This run uses the ASAP7 PDK with modified .lib files. The gates' delay, capacitance and power values were changed, so the results differ from those of the original ASAP7. The other PDK files (.lef, .gds, wire RC) are unchanged.

[src/rtl/db_scan_sched_amisha_if.sv]
// Switch-side bundle for the shared-timer debounce scheduler: raw switch inputs in,
// debounced levels, commit ticks and timer ownership out.
interface db_scan_sched_amisha_if #(
  parameter int NSW   = 4,
  parameter int IDX_W = 2
);
  logic [NSW-1:0]   sw_amisha;
  logic [NSW-1:0]   db_level_amisha;
  logic [NSW-1:0]   db_tick_amisha;
  logic             busy_amisha;
  logic [IDX_W-1:0] owner_amisha;

  modport master (
    output sw_amisha,
    input  db_level_amisha,
    input  db_tick_amisha,
    input  busy_amisha,
    input  owner_amisha
  );

  modport slave (
    input  sw_amisha,
    output db_level_amisha,
    output db_tick_amisha,
    output busy_amisha,
    output owner_amisha
  );
endinterface

[src/rtl/db_scan_sched_amisha.sv]
// Debounce scheduler: one down-counter shared round-robin among NSW switches.
// Define DB_SCAN_SYNC_EN to add a two-flop synchronizer on every switch input.
module db_scan_sched_amisha #(
  parameter int NSW    = 4,
  parameter int CNT_W  = 21,
  parameter int DB_CNT = 2097151,
  parameter int IDX_W  = 2
) (
  input  logic                  clk_amisha,
  input  logic                  reset_amisha,
  db_scan_sched_amisha_if.slave bus
);

  typedef enum logic {ST_IDLE, ST_WAIT} state_t;

  state_t           state;
  logic [CNT_W-1:0] cnt;
  logic [IDX_W-1:0] rr_ptr;
  logic [IDX_W-1:0] owner;
  logic [NSW-1:0]   db_level;
  logic [NSW-1:0]   db_tick;
  logic             busy;

  logic [NSW-1:0]   s;
  logic [NSW-1:0]   pend;
  logic             grant_vld;
  logic [IDX_W-1:0] grant_idx;
  logic [IDX_W-1:0] owner_nxt;

`ifdef DB_SCAN_SYNC_EN
  logic [NSW-1:0] sync_p0;
  logic [NSW-1:0] sync_p1;

  // Synchronizer stages p0 -> p1
  always_ff @(posedge clk_amisha) begin
    if (reset_amisha) begin
      sync_p0 <= '0;
      sync_p1 <= '0;
    end else begin
      sync_p0 <= bus.sw_amisha;
      sync_p1 <= sync_p0;
    end
  end

  assign s = sync_p1;
`else
  assign s = bus.sw_amisha;
`endif

  assign pend = s ^ db_level;

  // First pending switch at or after rr_ptr, wrapping at NSW.
  always_comb begin
    int j;
    logic [IDX_W-1:0] cand;
    grant_vld = 1'b0;
    grant_idx = '0;
    j         = 0;
    cand      = '0;
    for (int k = 0; k < NSW; k++) begin
      j = int'(rr_ptr) + k;
      if (j >= NSW) j = j - NSW;
      cand = IDX_W'(j);
      if (!grant_vld && pend[cand]) begin
        grant_vld = 1'b1;
        grant_idx = cand;
      end
    end
  end

  assign owner_nxt = (int'(owner) == NSW - 1) ? '0 : owner + 1'b1;

  always_ff @(posedge clk_amisha) begin
    if (reset_amisha) begin
      state    <= ST_IDLE;
      cnt      <= '0;
      rr_ptr   <= '0;
      owner    <= '0;
      db_level <= '0;
      db_tick  <= '0;
      busy     <= 1'b0;
    end else begin
      db_tick <= '0;
      unique case (state)
        ST_IDLE: begin
          if (grant_vld) begin
            owner <= grant_idx;
            cnt   <= CNT_W'(DB_CNT);
            state <= ST_WAIT;
            busy  <= 1'b1;
          end
        end
        ST_WAIT: begin
          if (s[owner] == db_level[owner]) begin
            // Owner bounced back before the count expired: release the timer untouched.
            state  <= ST_IDLE;
            busy   <= 1'b0;
            cnt    <= '0;
            rr_ptr <= owner_nxt;
          end else if (cnt != '0) begin
            cnt <= cnt - 1'b1;
          end else begin
            db_level[owner] <= ~db_level[owner];
            if (!db_level[owner]) db_tick[owner] <= 1'b1;
            rr_ptr <= owner_nxt;
            state  <= ST_IDLE;
            busy   <= 1'b0;
          end
        end
        default: state <= ST_IDLE;
      endcase
    end
  end

  assign bus.db_level_amisha = db_level;
  assign bus.db_tick_amisha  = db_tick;
  assign bus.busy_amisha     = busy;
  assign bus.owner_amisha    = owner;

endmodule

[src/flat_wrapper.sv]
// flat-port wrapper written by rule: the top's interface ports become plain ports
module db_scan_sched_amisha_flat 
#(
  parameter int NSW    = 4,
  parameter int CNT_W  = 21,
  parameter int DB_CNT = 2097151,
  parameter int IDX_W  = 2
)
  (clk_amisha, reset_amisha, bus_sw_amisha, bus_db_level_amisha, bus_db_tick_amisha, bus_busy_amisha, bus_owner_amisha);
  db_scan_sched_amisha_if #(.NSW(NSW), .IDX_W(IDX_W)) bus_i ();
  input  logic clk_amisha;
  input  logic reset_amisha;
  input wire logic [$bits(bus_i.sw_amisha)-1:0] bus_sw_amisha;
  output wire logic [$bits(bus_i.db_level_amisha)-1:0] bus_db_level_amisha;
  output wire logic [$bits(bus_i.db_tick_amisha)-1:0] bus_db_tick_amisha;
  output wire logic [$bits(bus_i.busy_amisha)-1:0] bus_busy_amisha;
  output wire logic [$bits(bus_i.owner_amisha)-1:0] bus_owner_amisha;
  assign bus_i.sw_amisha = bus_sw_amisha;
  assign bus_db_level_amisha = bus_i.db_level_amisha;
  assign bus_db_tick_amisha = bus_i.db_tick_amisha;
  assign bus_busy_amisha = bus_i.busy_amisha;
  assign bus_owner_amisha = bus_i.owner_amisha;
  db_scan_sched_amisha #(.NSW(NSW), .CNT_W(CNT_W), .DB_CNT(DB_CNT), .IDX_W(IDX_W)) u_core (.clk_amisha(clk_amisha), .reset_amisha(reset_amisha), .bus(bus_i));
endmodule
[config.mk]
export PLATFORM = asap7
export DESIGN_NAME = db_scan_sched_amisha_flat
export DESIGN_NICKNAME = d
export VERILOG_FILES = /design/src/rtl/db_scan_sched_amisha_if.sv /design/src/rtl/db_scan_sched_amisha.sv /design/src/flat_wrapper.sv
export SDC_FILE = /design/constraint.sdc
export NUM_CORES = 1
export LEC_CHECK = 0
export ABC_CLOCK_PERIOD_IN_PS = 1020
export BUFFER_PORTS_ARGS = -buffer_cell BUFx2_ASAP7_75t_R
export CORE_MARGIN = 1.5
export CORE_UTILIZATION = 51
export CORNER = TC
export CTS_BUF_LIST = BUFx4_ASAP7_75t_R
export CTS_CLUSTER_SIZE = 8
export DETAILED_ROUTE_END_ITERATION = 16
export PLACE_DENSITY_LB_ADDON = 0.05
export SETUP_SLACK_MARGIN = 5.0
export SKIP_CTS_REPAIR_TIMING = 1
export SYNTH_ARGS = -nofsm -noshare
export SYNTH_HDL_FRONTEND = slang
export SYNTH_SLANG_ARGS = --single-unit
export TC_NLDM_LIB_FILES = /design/modified/asap7sc7p5t_AO_RVT_TT_nldm_211120.lib /design/modified/asap7sc7p5t_INVBUF_RVT_TT_nldm_220122.lib /design/modified/asap7sc7p5t_OA_RVT_TT_nldm_211120.lib /design/modified/asap7sc7p5t_SIMPLE_RVT_TT_nldm_211120.lib /design/modified/asap7sc7p5t_SEQ_RVT_TT_nldm_220123.lib
[constraint.sdc]
# times in ps, capacitances in fF
create_clock -name clk_amisha -period 1020 [get_ports clk_amisha]
set_input_delay 102 -clock clk_amisha [delete_from_list [all_inputs] [get_ports clk_amisha]]
set_output_delay 102 -clock clk_amisha [all_outputs]
set_load 2 [all_outputs]
[asap7_excerpts/config.mk]
# From asap7/config.mk (excerpt)
# The design's config.mk overrides what is set with ?=.
export DONT_USE_CELLS          = *x1p*_ASAP7* *xp*_ASAP7*
export DONT_USE_CELLS          += SDF* ICG*
export IO_PLACER_H             ?= M4
export IO_PLACER_V             ?= M5
export MIN_ROUTING_LAYER       ?= M2
export MIN_CLK_ROUTING_LAYER   ?= M4
export MAX_ROUTING_LAYER       ?= M7
[asap7_excerpts/tech.lef]
# From asap7/lef/asap7_tech_1x_201209.lef (excerpt)
LAYER M2
  TYPE ROUTING ;
  DIRECTION HORIZONTAL ;
  WIDTH 0.018 ;
  PITCH 0.045 0.036 ;
END M2
LAYER M3
  TYPE ROUTING ;
  DIRECTION VERTICAL ;
  PITCH 0.036 ;
  WIDTH 0.018 ;
END M3
LAYER M4
  TYPE ROUTING ;
  DIRECTION HORIZONTAL ;
  PITCH 0.048 ;
  WIDTH 0.024 ;
END M4
LAYER M5
  TYPE ROUTING ;
  DIRECTION VERTICAL ;
  PITCH 0.048 ;
  WIDTH 0.024 ;
END M5
LAYER M6
  TYPE ROUTING ;
  DIRECTION HORIZONTAL ;
  PITCH 0.064 ;
  WIDTH 0.032 ;
END M6
LAYER M7
  TYPE ROUTING ;
  DIRECTION VERTICAL ;
  PITCH 0.064 ;
  WIDTH 0.032 ;
  TYPE ROUTING ;
  DIRECTION VERTICAL ;
END M7
# From asap7/lef/asap7sc7p5t_28_R_1x_220121a.lef (excerpt)
SITE asap7sc7p5t
  CLASS CORE ;
  SIZE 0.054 BY 0.270 ;
END asap7sc7p5t
[asap7_excerpts/setRC.tcl]
# From asap7/setRC.tcl (excerpt)
# Resistance in kohm and capacitance in fF, per um of wire. Final timing uses extracted values instead.
set_layer_rc -layer M2 -resistance 4.62311E-02 -capacitance 1.84542E-01
set_layer_rc -layer M3 -resistance 3.63251E-02 -capacitance 1.53955E-01
set_layer_rc -layer M4 -resistance 2.03083E-02 -capacitance 1.89434E-01
set_layer_rc -layer M5 -resistance 1.93005E-02 -capacitance 1.71593E-01
set_layer_rc -layer M6 -resistance 1.18619E-02 -capacitance 1.76146E-01
set_layer_rc -layer M7 -resistance 1.25311E-02 -capacitance 1.47030E-01
set_wire_rc -signal -resistance 3.23151E-02 -capacitance 1.73323E-01
set_wire_rc -clock -resistance 5.13971E-02 -capacitance 1.44549E-01
[asap7_excerpts/modified/cells.lib]
/* modified .lib: these are not the original PDK's values */
/* Excerpt of the modified library that the flow read. It holds, for a selection of cell families,
   the type with the most total area after synthesis (run 1). It also covers part of the worst setup
   path after layout (run 1). Some of that path's arcs have their delay table, with only the index
   points near the path's slews and loads. Further tables are examples, with their first few index
   points only. Units and nominal conditions, the same in each file, are given once. Everything else
   is left out. */
/* /design/modified/asap7sc7p5t_AO_RVT_TT_nldm_211120.lib (modified) */
library (asap7sc7p5t_AO_RVT_TT_nldm_211120) {
  delay_model : table_lookup;
  capacitive_load_unit (1,ff);
  leakage_power_unit : "1pW";
  time_unit : "1ps";
  voltage_unit : "1V";
  input_threshold_pct_fall : 50;
  input_threshold_pct_rise : 50;
  nom_voltage : 0.7;
  output_threshold_pct_fall : 50;
  output_threshold_pct_rise : 50;
  slew_lower_threshold_pct_fall : 10;
  slew_lower_threshold_pct_rise : 10;
  slew_upper_threshold_pct_fall : 90;
  slew_upper_threshold_pct_rise : 90;
  lu_table_template (delay_template_7x7_x1) {
    variable_1 : input_net_transition;
    variable_2 : total_output_net_capacitance;
  }
  power_lut_template (power_template_7x7_x1) {
    variable_1 : input_transition_time;
    variable_2 : total_output_net_capacitance;
  }
  cell (AOI221x1_ASAP7_75t_R) {
    area : 0.20412;
    leakage_power () {
      value : 58.159;
    }
    pin (Y) {
      direction : output;
      function : "(!A1 * !B1 * !C) + (!A1 * !B2 * !C) + (!A2 * !B1 * !C) + (!A2 * !B2 * !C)";
      timing () {
        related_pin : "A1";
        timing_sense : negative_unate;
        timing_type : combinational;
        cell_rise (delay_template_7x7_x1) {
          index_1 ("5, 10, 20");
          index_2 ("0.72, 1.44");
          values ( \
            "17.6811, 22.9838", \
            "19.3077, 24.6544", \
            "22.0596, 27.434" \
          );
        }
      }
      internal_power () {
        related_pin : "C";
        when : "(!A1 * !A2 * !B1 * !B2)";
        rise_power (power_template_7x7_x1) {
          index_1 ("5, 10");
          index_2 ("0.72, 1.44, 2.88");
          values ( \
            "0.214881, 0.21809, 0.219048", \
            "0.210228, 0.211823, 0.212952" \
          );
        }
      }
    }
    pin (A1) {
      direction : input;
      capacitance : 0.652885;
    }
    pin (A2) {
      direction : input;
      capacitance : 0.618242;
    }
    pin (B1) {
      direction : input;
      capacitance : 0.65265;
    }
    pin (B2) {
      direction : input;
      capacitance : 0.622418;
    }
    pin (C) {
      direction : input;
      capacitance : 0.643248;
    }
  }
}
/* /design/modified/asap7sc7p5t_INVBUF_RVT_TT_nldm_220122.lib (modified) */
library (asap7sc7p5t_INVBUF_RVT_TT_nldm_211120) {
  lu_table_template (delay_template_7x7_x1) {
    variable_1 : input_net_transition;
    variable_2 : total_output_net_capacitance;
  }
  power_lut_template (power_template_7x7_x1) {
    variable_1 : input_transition_time;
    variable_2 : total_output_net_capacitance;
  }
  cell (BUFx6f_ASAP7_75t_R) {
    area : 0.1458;
    leakage_power () {
      value : 286.49;
    }
    pin (Y) {
      direction : output;
      function : "A";
      timing () {
        related_pin : "A";
        timing_sense : positive_unate;
        timing_type : combinational;
        cell_rise (delay_template_7x7_x1) {
          index_1 ("5, 10, 20");
          index_2 ("2.88, 5.76, 11.52");
          values ( \
            "25.5587, 29.7721, 37.1714", \
            "28.5706, 32.7753, 40.1853", \
            "34.3224, 38.51, 45.8892" \
          );
        }
      }
      internal_power () {
        related_pin : "A";
        rise_power (power_template_7x7_x1) {
          index_1 ("5, 10");
          index_2 ("2.88, 5.76, 11.52");
          values ( \
            "0.415597, 0.434423, 0.453199", \
            "0.407041, 0.424515, 0.44351" \
          );
        }
      }
    }
    pin (A) {
      direction : input;
      capacitance : 0.902153;
    }
  }
  cell (INVx1_ASAP7_75t_R) {
    area : 0.04374;
    leakage_power () {
      value : 24.0446;
    }
    pin (Y) {
      direction : output;
      function : "!A";
    }
    pin (A) {
      direction : input;
      capacitance : 0.495942;
    }
  }
  cell (INVx2_ASAP7_75t_R) {
    area : 0.05832;
    pin (Y) {
      direction : output;
      function : "!A";
      timing () {
        related_pin : "A";
        timing_sense : negative_unate;
        timing_type : combinational;
        cell_rise (delay_template_7x7_x1) {
          index_1 ("80, 160, 320");
          index_2 ("5.76, 11.52, 23.04");
          values ( \
            "54.4834, 77.0327, 110.794", \
            "74.7361, 105.937, 151.162", \
            "101.917, 145.697, 208.082" \
          );
        }
      }
    }
    pin (A) {
      direction : input;
      capacitance : 0.954248;
    }
  }
}
/* /design/modified/asap7sc7p5t_OA_RVT_TT_nldm_211120.lib (modified) */
library (asap7sc7p5t_OA_RVT_TT_nldm_211120) {
  lu_table_template (delay_template_7x7_x1) {
    variable_1 : input_net_transition;
    variable_2 : total_output_net_capacitance;
  }
  cell (OA211x2_ASAP7_75t_R) {
    area : 0.11664;
    leakage_power () {
      value : 61.7939;
    }
    pin (Y) {
      direction : output;
      function : "(A1 * B * C) + (A2 * B * C)";
      timing () {
        related_pin : "A2";
        timing_sense : positive_unate;
        timing_type : combinational;
        cell_fall (delay_template_7x7_x1) {
          index_1 ("20, 40, 80");
          index_2 ("1.44, 2.88");
          values ( \
            "46.1736, 51.2745", \
            "54.7657, 59.8034", \
            "68.7494, 74.0452" \
          );
        }
      }
    }
    pin (A1) {
      direction : input;
      capacitance : 0.429521;
    }
    pin (A2) {
      direction : input;
      capacitance : 0.454879;
    }
    pin (B) {
      direction : input;
      capacitance : 0.346555;
    }
    pin (C) {
      direction : input;
      capacitance : 0.35592;
    }
  }
}
/* /design/modified/asap7sc7p5t_SIMPLE_RVT_TT_nldm_211120.lib (modified) */
library (asap7sc7p5t_SIMPLE_RVT_TT_nldm_211120) {
  lu_table_template (delay_template_7x7_x1) {
    variable_1 : input_net_transition;
    variable_2 : total_output_net_capacitance;
  }
  cell (AND3x1_ASAP7_75t_R) {
    area : 0.08748;
    leakage_power () {
      value : 50.38;
    }
    pin (Y) {
      direction : output;
      function : "(A * B * C)";
    }
    pin (A) {
      direction : input;
      capacitance : 0.548472;
    }
    pin (B) {
      direction : input;
      capacitance : 0.514304;
    }
    pin (C) {
      direction : input;
      capacitance : 0.51363;
    }
  }
  cell (AND4x1_ASAP7_75t_R) {
    area : 0.10206;
    pin (Y) {
      direction : output;
      function : "(A * B * C * D)";
      timing () {
        related_pin : "A";
        timing_sense : positive_unate;
        timing_type : combinational;
        cell_rise (delay_template_7x7_x1) {
          index_1 ("80, 160");
          index_2 ("0.72, 1.44");
          values ( \
            "56.5781, 62.1876", \
            "70.7838, 76.4855" \
          );
        }
      }
    }
    pin (A) {
      direction : input;
      capacitance : 0.552997;
    }
    pin (B) {
      direction : input;
      capacitance : 0.513845;
    }
    pin (C) {
      direction : input;
      capacitance : 0.510853;
    }
    pin (D) {
      direction : input;
      capacitance : 0.528034;
    }
  }
  cell (NAND2x1_ASAP7_75t_R) {
    area : 0.08748;
    leakage_power () {
      value : 32.8448;
    }
    pin (Y) {
      direction : output;
      function : "(!A) + (!B)";
      timing () {
        related_pin : "A";
        timing_sense : negative_unate;
        timing_type : combinational;
        cell_rise (delay_template_7x7_x1) {
          index_1 ("5, 10, 20");
          index_2 ("0.72, 1.44");
          values ( \
            "19.1976, 24.6814", \
            "22.3711, 28.0349", \
            "29.1388, 34.6958" \
          );
        }
      }
    }
    pin (A) {
      direction : input;
      capacitance : 1.01989;
    }
    pin (B) {
      direction : input;
      capacitance : 1.02004;
    }
  }
  cell (NOR2x1_ASAP7_75t_R) {
    area : 0.08748;
    leakage_power () {
      value : 29.5426;
    }
    pin (Y) {
      direction : output;
      function : "(!A * !B)";
    }
    pin (A) {
      direction : input;
      capacitance : 0.941278;
    }
    pin (B) {
      direction : input;
      capacitance : 0.956149;
    }
  }
  cell (NOR2x2_ASAP7_75t_R) {
    area : 0.1458;
    pin (Y) {
      direction : output;
      function : "(!A * !B)";
      timing () {
        related_pin : "A";
        timing_sense : negative_unate;
        timing_type : combinational;
        cell_fall (delay_template_7x7_x1) {
          index_1 ("160, 320");
          index_2 ("2.88, 5.76");
          values ( \
            "44.495, 57.2736", \
            "60.4208, 77.4676" \
          );
        }
      }
    }
    pin (A) {
      direction : input;
      capacitance : 1.81494;
    }
    pin (B) {
      direction : input;
      capacitance : 1.92778;
    }
  }
  cell (OR3x1_ASAP7_75t_R) {
    area : 0.08748;
    leakage_power () {
      value : 66.187;
    }
    pin (Y) {
      direction : output;
      function : "(A) + (B) + (C)";
      timing () {
        related_pin : "A";
        timing_sense : positive_unate;
        timing_type : combinational;
        cell_rise (delay_template_7x7_x1) {
          index_1 ("5, 10");
          index_2 ("0.72, 1.44");
          values ( \
            "16.4978, 20.2926", \
            "18.5757, 22.3633" \
          );
        }
      }
    }
    pin (A) {
      direction : input;
      capacitance : 0.479122;
    }
    pin (B) {
      direction : input;
      capacitance : 0.44798;
    }
    pin (C) {
      direction : input;
      capacitance : 0.448212;
    }
  }
  cell (XNOR2x2_ASAP7_75t_R) {
    area : 0.16038;
    leakage_power () {
      value : 85.1533;
    }
    pin (Y) {
      direction : output;
      function : "(A * B) + (!A * !B)";
      timing () {
        related_pin : "A";
        timing_sense : positive_unate;
        timing_type : combinational;
        when : "B";
        cell_rise (delay_template_7x7_x1) {
          index_1 ("5, 10");
          index_2 ("1.44, 2.88, 5.76");
          values ( \
            "29.4942, 34.4718, 43.0199", \
            "31.0493, 36.0262, 44.576" \
          );
        }
      }
    }
    pin (A) {
      direction : input;
      capacitance : 0.81703;
    }
    pin (B) {
      direction : input;
      capacitance : 0.789892;
    }
  }
}
/* /design/modified/asap7sc7p5t_SEQ_RVT_TT_nldm_220123.lib (modified) */
library (asap7sc7p5t_SEQ_RVT_TT_nldm_220123) {
  lu_table_template (delay_template_7x7) {
    variable_1 : input_net_transition;
    variable_2 : total_output_net_capacitance;
  }
  power_lut_template (passive_power_template_7x1) {
    variable_1 : input_transition_time;
  }
  cell (DFFHQNx1_ASAP7_75t_R) {
    area : 0.2916;
    leakage_power () {
      value : 140.14;
    }
    pin (QN) {
      direction : output;
      function : "IQN";
      timing () {
        related_pin : "CLK";
        timing_sense : non_unate;
        timing_type : rising_edge;
        cell_fall (delay_template_7x7) {
          index_1 ("20, 40");
          index_2 ("5.76, 11.52, 23.04");
          values ( \
            "78.6756, 99.9283, 139.236", \
            "84.4744, 105.743, 145.04" \
          );
        }
      }
    }
    pin (CLK) {
      direction : input;
      capacitance : 0.346557;
      internal_power () {
        when : "(!D * !QN)";
        fall_power (passive_power_template_7x1) {
          index_1 ("5, 10, 20");
          values ( \
            "0.476285, 0.473436, 0.46854" \
          );
        }
      }
    }
    pin (D) {
      direction : input;
      capacitance : 0.40794;
    }
    ff (IQN,IQNN) {
      clocked_on : "CLK";
      next_state : "!D";
    }
  }
}
# results with the modified .lib
## Use of the excerpt's cells after synthesis (run 1)

Cells by type:

| cell | number | area (um^2) |
|---|---|---|
| DFFHQNx1 | 35 | 10.206 |
| AOI221x1 | 11 | 2.245 |
| BUFx6f | 14 | 2.041 |
| OA211x2 | 14 | 1.633 |
| INVx1 | 37 | 1.618 |
| NOR2x1 | 16 | 1.400 |
| AND3x1 | 15 | 1.312 |
| XNOR2x2 | 8 | 1.283 |
| AND4x1 | 12 | 1.225 |
| OR3x1 | 14 | 1.225 |
| NAND2x1 | 10 | 0.875 |
| NOR2x2 | 1 | 0.146 |
| INVx2 | 2 | 0.117 |
| other types (21) | 104 | 12.466 |
| total | 293 | 37.791 |

## Cell delays on the worst setup path of the routed design (run 1)

Loads are pin plus wire capacitance. Wire resistance can move a delay away from a plain table lookup.

| start of the path | value |
|---|---|
| path type | register to register |
| launch clock arrival | 95.4 ps |

Arcs:

| cell | pins | edge in and out | input wire delay (ps) | slew at the input (ps) | fanout | load capacitance (fF) | arc delay (ps) | arrival at the output (ps) |
|---|---|---|---|---|---|---|---|---|
| DFFHQNx1 | CLK->QN | rise->fall | 0.0 | 33.2 | 18 | 17.43 | 122.8 | 218.2 |
| INVx2 | A->Y | fall->rise | 2.3 | 140.0 | 16 | 15.68 | 112.5 | 332.9 |
| AND4x1 | A->Y | rise->rise | 1.3 | 147.0 | 2 | 1.15 | 71.8 | 406.0 |
| AND3x1 | C->Y | rise->rise | 0.1 | 27.2 | 1 | 0.62 | 35.3 | 441.4 |
| AND4x1 | C->Y | rise->rise | 0.1 | 17.3 | 19 | 14.12 | 116.3 | 557.7 |
| NOR2x2 | A->Y | rise->fall | 2.2 | 180.0 | 8 | 5.04 | 56.3 | 616.2 |
| OA211x2 | A2->Y | fall->fall | 0.4 | 62.3 | 1 | 0.63 | 59.7 | 676.3 |

| at the end point | value |
|---|---|
| arrival time | 676.4 ps |
| required time | 1118.2 ps |
| path slack | 441.8 ps |

# results with the modified .lib
==> metrics.txt, run 1 <==
status=finished, final reports clean; Avg Vias per Cell=7.18; Port-buffer cells=16; most area-consuming cells after synthesis=DFFHQNx1 (27%), AOI221x1 (5.9%), AOI211x1 (5.6%); clock latency on the worst-skew pair=98 ps; number of diodes=0; CTS Buf Count=5; synthesis-stage register bit count=35; Initial Utilization=52.6%; Post-Synthesis Cells=293; Worst setup SP type=flop; Leak=14.9 nW; routed via count=2490; global-route wire length before repair=1.07 mm; xor/xnor share of the synthesized area=3.40%; final wirelength=657 um; period utilization=56.7%; Final Hold Fails=0; Core Region=71.9 um2; syn nets=299; simple-gate share of the synthesized area=24.1%; share of layout cells above drive strength 1=28.4%; Max-cap violations=0; FF-to-FF End=u_core.cnt[12]; R2R depth=6; clk buf depth=2; critical-path maximum fanout=19; drt drc=0; Area Overhead vs Synth=-0.269%; area share of fa/ha/maj cells after synthesis=0%; HP Class=flop to flop; Routed Antenna Nets=0; dpl hpwl=472 um; FF-to-FF Start=u_core.state; WL/cell=1.89 um; post-synth top area cell=DFFHQNx1; RSZ-0062 raised after global routing=no; CP endpoint kind=flop; RePlAce Congestion=0.525; vias in the first global route=2235; Syn Area/Cell=0.129 um2; DIE WIDTH=11.6 um; initial DRC count=102; H-tree depth=2; number of distinct library cells after synthesis=34; setup TNS=0 ps; Die Y=11.6 um; critical path type=flop to flop; grt ovf=0; synth warn=1; post-route non-filler standard cell count=347; cell count after placement=339; Worst EP arrival=676 ps; Tmin final=578 ps; Pins Over Slew Limit=0; # fillers=389; Nets=290; # IOs=17; largest net degree at the start of global routing=22; Max Clk Rate=1730 MHz; top cells by count, synth=INVx1 (37), DFFHQNx1 (35), NOR2x1 (16); Total GRT Usage=5.96%; Worst EP required=1118 ps; Rows=31; Top FF cell, synth=DFFHQNx1; CTS tree=done; FFs w/ async S/R, synth=0%; hold endpoint=u_core.cnt[11]; Root Driver=BUFx4; worst slew pin tran=180 ps; Clock transition at path regs=36 ps; die area=135 um2; final setup violation count=0; slew margin rel.=43.7%; flop-to-flop setup slack=442 ps; Post-Syn Area=37.8 um2; area fraction in compound gates after synthesis=30.5%; Worst Hold Launch=u_core.cnt[11]; cell with the most instances after synthesis=INVx1; hold path depth=1; Cell Pwr Density=3180 nW/um2; largest family of logic cells by synthesized area=compound AO/OA/AOI/OAI gates; Max VDD drop=0.721 mV; clk_skew=5.64 ps; clock sink count=35; TritonRoute pass-1 iters=4; Yosys top cell area share=27.0%; Multi-input gate area=21.9 um2; FF+latch area=10.2 um2; sequential element share of the synthesized area=27.0%
-- worst max-delay path by stage --
stage	from	endpoint	slack, ps	cells after the start
after global routing	u_core.state	u_core.cnt[20]	424	6
final	u_core.state	u_core.cnt[12]	442	6
after global placement	u_core.state	u_core.cnt[10]	454	6
after floorplan	u_core.bus.owner_amisha[0]	u_core.cnt[12]	608	10
after CTS	u_core.state	u_core.cnt[16]	443	6
after detailed placement	u_core.state	u_core.cnt[13]	449	6
-- worst max-delay path, stage by stage (launching register included) --
cell and delay (ps):
DFFHQNx1 123, INVx2 112, AND4x1 72, AND3x1 35, AND4x1 116, NOR2x2 56
OA211x2 60
-- routing by layer --
| metal | up-vias | routed length [um] | GRT usage [%] |
|---|---|---|---|
| M3 | 107 | 298 | 10.9 |
| M1 | 1003 | - | - |
| M4 | 16 | 46 | 2.12 |
| M5 | 0 | 15 | 1.15 |
| M2 | 1364 | 297 | 14.9 |
| M6 | 0 | 0 | 0 |
| M7 | - | 0 | 0 |
-- power by group --
| part | switching [mW] | internal (mW) | leakage (nW) |
|---|---|---|---|
| Clock | 0.0119 | 0.00917 | 0.573 |
| Combinational | 0.0234 | 0.0227 | 9.47 |
| Sequential | 0.0108 | 0.0418 | 4.83 |
-- through the flow --
step	setup WS (ps)	utilization [%]	total power, mW	hold slack, ps	cell area (um2)
floorplan	608	-	0.102	64.2	37.8
global route	424	52.4	0.125	74.4	37.7
finish	442	52.4	0.120	70.0	37.7
CTS	443	52.4	0.120	69.9	37.7
detailed placement	449	51.4	0.100	70.0	36.9
global placement	454	51.4	0.100	68.8	36.9
-- logic make-up (layout without fill, tap and decap cells) --
group           count (synthesis)  after routing
xor+xnor                        8              8
compound gates                 82             82
simple gates                   96             96
buf+inv                        72             64
flops                          35             35
-- final cells by class --
type | count | area share (%)
Clock buffer | 6 | 1.62
Tap cell | 62 | 4.80
Inverter | 40 | 4.87
Timing Repair Buffer | 16 | 3.09
Clock inverter | 2 | 0.387
Multi-Input combinational cell | 186 | 58.1
Sequential cell | 35 | 27.1
-- cells in the final DEF, fill, tap and decap left out --
| master | count |
|---|---|
| AOI221x1 | 11 |
| INVx2 | 3 |
| AND3x1 | 15 |
| OAI21x1 | 8 |
| OR3x1 | 14 |
| AND4x1 | 12 |
| OR4x1 | 2 |
| AO21x1 | 15 |
| AND2x2 | 12 |
| INVx5 | 1 |
| AND4x2 | 1 |
| INVx1 | 37 |
| NAND3x1 | 3 |
| BUFx2 | 16 |
| AO211x2 | 6 |
| OA21x2 | 6 |
| OR2x2 | 5 |
| AOI211x1 | 12 |
| DFFHQNx1 | 35 |
| OA31x2 | 1 |
| NOR3x1 | 1 |
| NAND2x1 | 10 |
| OAI22x1 | 1 |
| BUFx4 | 6 |
| NOR2x1 | 16 |
| AO32x1 | 1 |
| XNOR2x2 | 8 |
| OA211x2 | 14 |
| AND5x1 | 4 |
| AOI21x1 | 7 |
| NOR2x2 | 1 |
| INVx4 | 1 |
-- sequential cells by signal (all words and copies together), names as in the netlist --
name / flops
u_core.bus.db_tick_amisha: 4
u_core.cnt: 21
u_core.rr_ptr: 2
u_core.bus.db_level_amisha: 4
u_core.state: 1
u_core.bus.owner_amisha: 2
u_core.bus.busy_amisha: 1
No activity file was read; power rests on OpenSTA's default activity.
==> run 2, diff against run 1 <==
ABC_CLOCK_PERIOD_IN_PS = 600   (was 1020)
clock period = 600 ps   (was 1020 ps; I/O delays follow)
# results with the modified .lib
==> run 2 against run 1 <==
Against the previous run: register-to-register slack got worse by 320 ps; routed wire length fell by 0.76%; maximum frequency increased by 21%; non-clock buffer count rose by 1; clock power is 60% higher; critical path depth is the same; clock-buffer cell count fell by 1; sequential power is 67% higher; flip-flop and latch count did not move; sequential share of layout area down 0.084 points; critical endpoint unchanged.
==> metrics.txt, run 2 (synthesis gave the netlist of run 1 again) <==
status=finished, final reports clean; setup TNS=0 ps; clock latency on the worst-skew pair=98 ps; Setup crit start=u_core.bus.owner_amisha[1]; Core Region=71.9 um2; largest net degree at the start of global routing=22; CTS tree=done; CP endpoint kind=flop; # fillers=377; HP Class=input pin to flop; Worst setup SP type=flop; Clock transition at path regs=34 ps; final wirelength=652 um; final setup violation count=0; Port-buffer cells=16; M4 routed WL=42 um; FF-to-FF Start=u_core.bus.owner_amisha[1]; Flop pwr share=43.4%; share of layout cells above drive strength 1=28.3%; H-tree depth=2; max FFs per register=21; grt ovf=0; WL/cell=1.87 um; Total GRT Usage=6.09%; number of diodes=0; hold path depth=2; Worst EP required=697 ps; most common cell after layout, fill and taps aside=INVx1; Avg Vias per Cell=7.21; Die Y=11.6 um; die area=135 um2; routed via count=2509; Biggest register=u_core.cnt; DIE WIDTH=11.6 um; Root Driver=BUFx4; Max VDD drop=1.26 mV; clk_skew=5.68 ps; commonest cells after routing, fill and taps aside=INVx1 (38), DFFHQNx1 (35), NOR2x1 (16), BUFx2 (16); Tmin final=479 ps; critical-path maximum fanout=19; # IOs=17; Max Clk Rate=2090 MHz; period utilization=79.8%; M3 wire length=295 um; vias in the first global route=2284; slew margin rel.=41.7%; Leak=15.0 nW; Routed Antenna Nets=0; Tot Pwr=202 uW; Initial Utilization=52.6%; dpl hpwl=469 um; global-route wire length before repair=1.10 mm; RSZ-0062 raised after global routing=no; DRT M2 WL=298 um; clock sink count=35; Worst Hold Launch=reset_amisha; R2R depth=6; worst slew pin tran=186 ps; Switching Fraction=38.9%; critical path type=flop to flop; Worst EP arrival=576 ps; clk buf depth=2; Nets=291; Psw=78.6 uW; TritonRoute pass-1 iters=3; initial DRC count=108; Pins Over Slew Limit=0; CTS Buf Count=5; drt drc=0; final core utilization=52.6%; Cell Pwr Density=5340 nW/um2; Comb pwr share=39.9%; Area Overhead vs Synth=0.0394%; clock network fraction of design power=16.7%; Final Hold Fails=0; Rows=31; RePlAce Congestion=0.536; Max-cap violations=0; internal cell power=123 uW
-- run 2: changes by cell type in the layout (fill, tap and decap cells not counted), sizes merged --
cell / delta
INV: +1
-- run 2: critical path, stage by stage, from the launching register on --
cell and delay (ps):
DFFHQNx1 102, INVx2 47, AOI211x1 43, AO211x2 48, AND4x1 118, NOR2x2 56
OA211x2 60
-- run 2: final cells by class --
class,instances,area (um2),area share (%)
multi-input cells,186,21.9,58.0
flip-flops and latches,35,10.2,27.0
inverters,40,1.84,4.86
well taps,62,1.81,4.78
repair buffers,17,1.31,3.47
clock buffers,5,0.510,1.35
clock inverters,3,0.219,0.578
-- run 2: through the flow --
| stage | instance area [um2] | setup slack, ps | hold WS, ps | instances |
|---|---|---|---|---|
| after global placement | 37.1 | 128 | 71.0 | 340 |
| after global routing | 37.8 | 99.5 | 41.1 | 348 |
| after detailed placement | 37.1 | 129 | 70.8 | 340 |
| after floorplan | 37.8 | 188 | 64.2 | 293 |
| after CTS | 37.8 | 126 | 36.2 | 348 |
| final | 37.8 | 121 | 32.6 | 348 |
-- run 2: path summary, 6_finish.rpt --
check	endpoint	slack, ps
setup / recovery	u_core.cnt[12]	121
hold / removal	u_core.bus.owner_amisha[0]	33
setup reg to reg	u_core.cnt[12]	121
hold reg to reg	u_core.cnt[18]	71
-- run 2: metal layers --
layer / vias to the layer above / global-route usage (%) / share of wire (%)
M2: 1395 / 15.1 / 46
M1: 1005 / - / -
M7: - / 0 / 0
M4: 15 / 2.06 / 6.4
M5: 0 / 1.21 / 2.3
M6: 0 / 0 / 0
M3: 94 / 11.3 / 45
-- run 2: power groups by stage --
stage	Sequential [mW]	Clock, mW	Combinational (mW)
floorplan	0.0815	0	0.0926
global placement	0.0900	0	0.0802
detailed placement	0.0899	0	0.0802
CTS	0.0875	0.0341	0.0806
global route	0.0890	0.0360	0.0858
finish	0.0877	0.0337	0.0806
==> run 3, diff against run 2 <==
ABC_CLOCK_PERIOD_IN_PS = 470   (was 600)
clock period = 470 ps   (was 600 ps; I/O delays follow)
# results with the modified .lib
==> run 3 against run 2 <==
Against the previous run: sequential share of layout area down 1.1 points; highest routed layer unchanged; cell area up 4.2%; combinational power up 45%; die area unchanged; largest power group is now combinational logic.
==> metrics.txt, run 3 (synthesis gave the netlist of run 1 again) <==
status=finished, final reports clean; flop-to-flop setup slack=43 ps; setup ws final=42.6 ps; WL/cell=1.94 um; CP max stage cell=DFFHQNx1; Area Overhead vs Synth=4.21%; Initial Utilization=52.6%; R2R depth=7; Pins Over Slew Limit=0; Rows=31; Die Y=11.6 um; vias in the first global route=2276; grt ovf=0; slew margin rel.=52.9%; initial DRC count=30; Cell Pwr Density=6810 nW/um2; max FFs per register=21; drt drc=0; CTS Buf Count=5; Routed Antenna Nets=0; critical-path maximum fanout=9; Max-cap violations=0; Port-buffer cells=16; cell breakdown of the critical path=AND2x2, AOI211x1, AO211x2, AND4x1, BUFx6f, OR3x1, AOI221x1; DIE WIDTH=11.6 um; Clock transition at path regs=35 ps; clk buf depth=2; Max Clk Rate=2340 MHz; most common cell after layout, fill and taps aside=INVx1; Worst Hold Launch=reset_amisha; Nets=302; CP endpoint kind=flop; WHS=21.6 ps; critical path type=flop to flop; share of layout cells above drive strength 1=30.6%; final wirelength=695 um; Tmin final=427 ps; Avg Vias per Cell=7.07; die area=135 um2; crit-path max cell delay=93 ps; worst slew pin tran=151 ps; RePlAce Congestion=0.545; H-tree depth=2; FF-to-FF Start=u_core.bus.owner_amisha[0]; FF-to-FF End=u_core.cnt[19]; Worst EP arrival=515 ps; HP Class=input pin to flop; dpl hpwl=503 um; clock latency on the worst-skew pair=97 ps; Leak=17.1 nW; routed via count=2539; Total GRT Usage=6.22%; clk_skew=5.68 ps; commonest cells after routing, fill and taps aside=INVx1 (39), DFFHQNx1 (35), NOR2x1 (16), BUFx2 (16); global-route wire length before repair=1.11 mm; CTS tree=done; period utilization=90.9%; Root Driver=BUFx4; Max VDD drop=1.66 mV; # IOs=17; hold path depth=2; TritonRoute pass-1 iters=2; pre-CTS WS=45.6 ps; Worst EP required=558 ps; Final Hold Fails=0; number of diodes=0; setup TNS=0 ps; Core Region=71.9 um2; clock sink count=35; final setup violation count=0; Worst setup SP type=flop; hold endpoint=u_core.cnt[9]; largest net degree at the start of global routing=22; Biggest register=u_core.cnt; RSZ-0062 raised after global routing=no
==> run 3: metrics by stage <==
stage / power [mW] / area (um2) / util (%) / std cells
final: 0.268 / 39.4 / 54.8 / 359
after global placement: 0.227 / 38.7 / 53.8 / 351
after floorplan: 0.222 / 37.8 / - / 293
after detailed placement: 0.228 / 38.7 / 53.8 / 351
after global routing: 0.278 / 39.4 / 54.8 / 359
after CTS: 0.269 / 39.4 / 54.8 / 359
==> run 3: final cells by class <==
cell class                      instances  area (um2)
Clock buffer                            6       0.612
Clock inverter                          2      0.0875
Fill cell                             391        32.5
Inverter                               40        1.84
Multi-Input combinational cell        186        21.9
Sequential cell                        35        10.2
Tap cell                               62        1.81
Timing Repair Buffer                   28        2.92
==> run 3: layer usage <==
layer / wire length, um / vias to the layer above / track usage, %
M1: - / 1027 / -
M2: 323 / 1414 / 15.5
M3: 315 / 80 / 11.8
M4: 41 / 18 / 1.73
M5: 14 / 0 / 1.18
M6: 0 / 0 / 0
M7: 0 / - / 0
==> run 3: worst max-delay path by stage <==
stage | from | endpoint | slack (ps) | cells past startpoint
5_1_grt | u_core.bus.owner_amisha[0] | u_core.cnt[19] | 21 | 7
6_report | u_core.bus.owner_amisha[0] | u_core.cnt[19] | 43 | 7
3_3_place_gp | u_core.bus.owner_amisha[0] | u_core.cnt[0] | 51 | 7
4_1_cts | u_core.bus.owner_amisha[0] | u_core.cnt[19] | 39 | 7
2_1_floorplan | u_core.bus.owner_amisha[0] | u_core.cnt[12] | 58 | 10
3_5_place_dp | u_core.bus.owner_amisha[0] | u_core.cnt[0] | 46 | 7
==> run 3: power by group <==
part           internal (mW)  total (mW)  leakage (nW)  switching, mW
Combinational         0.0571       0.117          11.7         0.0598
Sequential            0.0907       0.108          4.83         0.0170
Clock                 0.0194      0.0436         0.525         0.0242
Total                  0.167       0.268          17.1          0.101
==> run 3: worst max-delay path, delay by kind of cell, from the launching register on <==
family / cells / cell delay [ps]
AO/OA/AOI/OAI: 3 / 98
buffers and inverters: 1 / 62
flip-flops: 1 / 93
AND/OR/NAND/NOR: 3 / 164
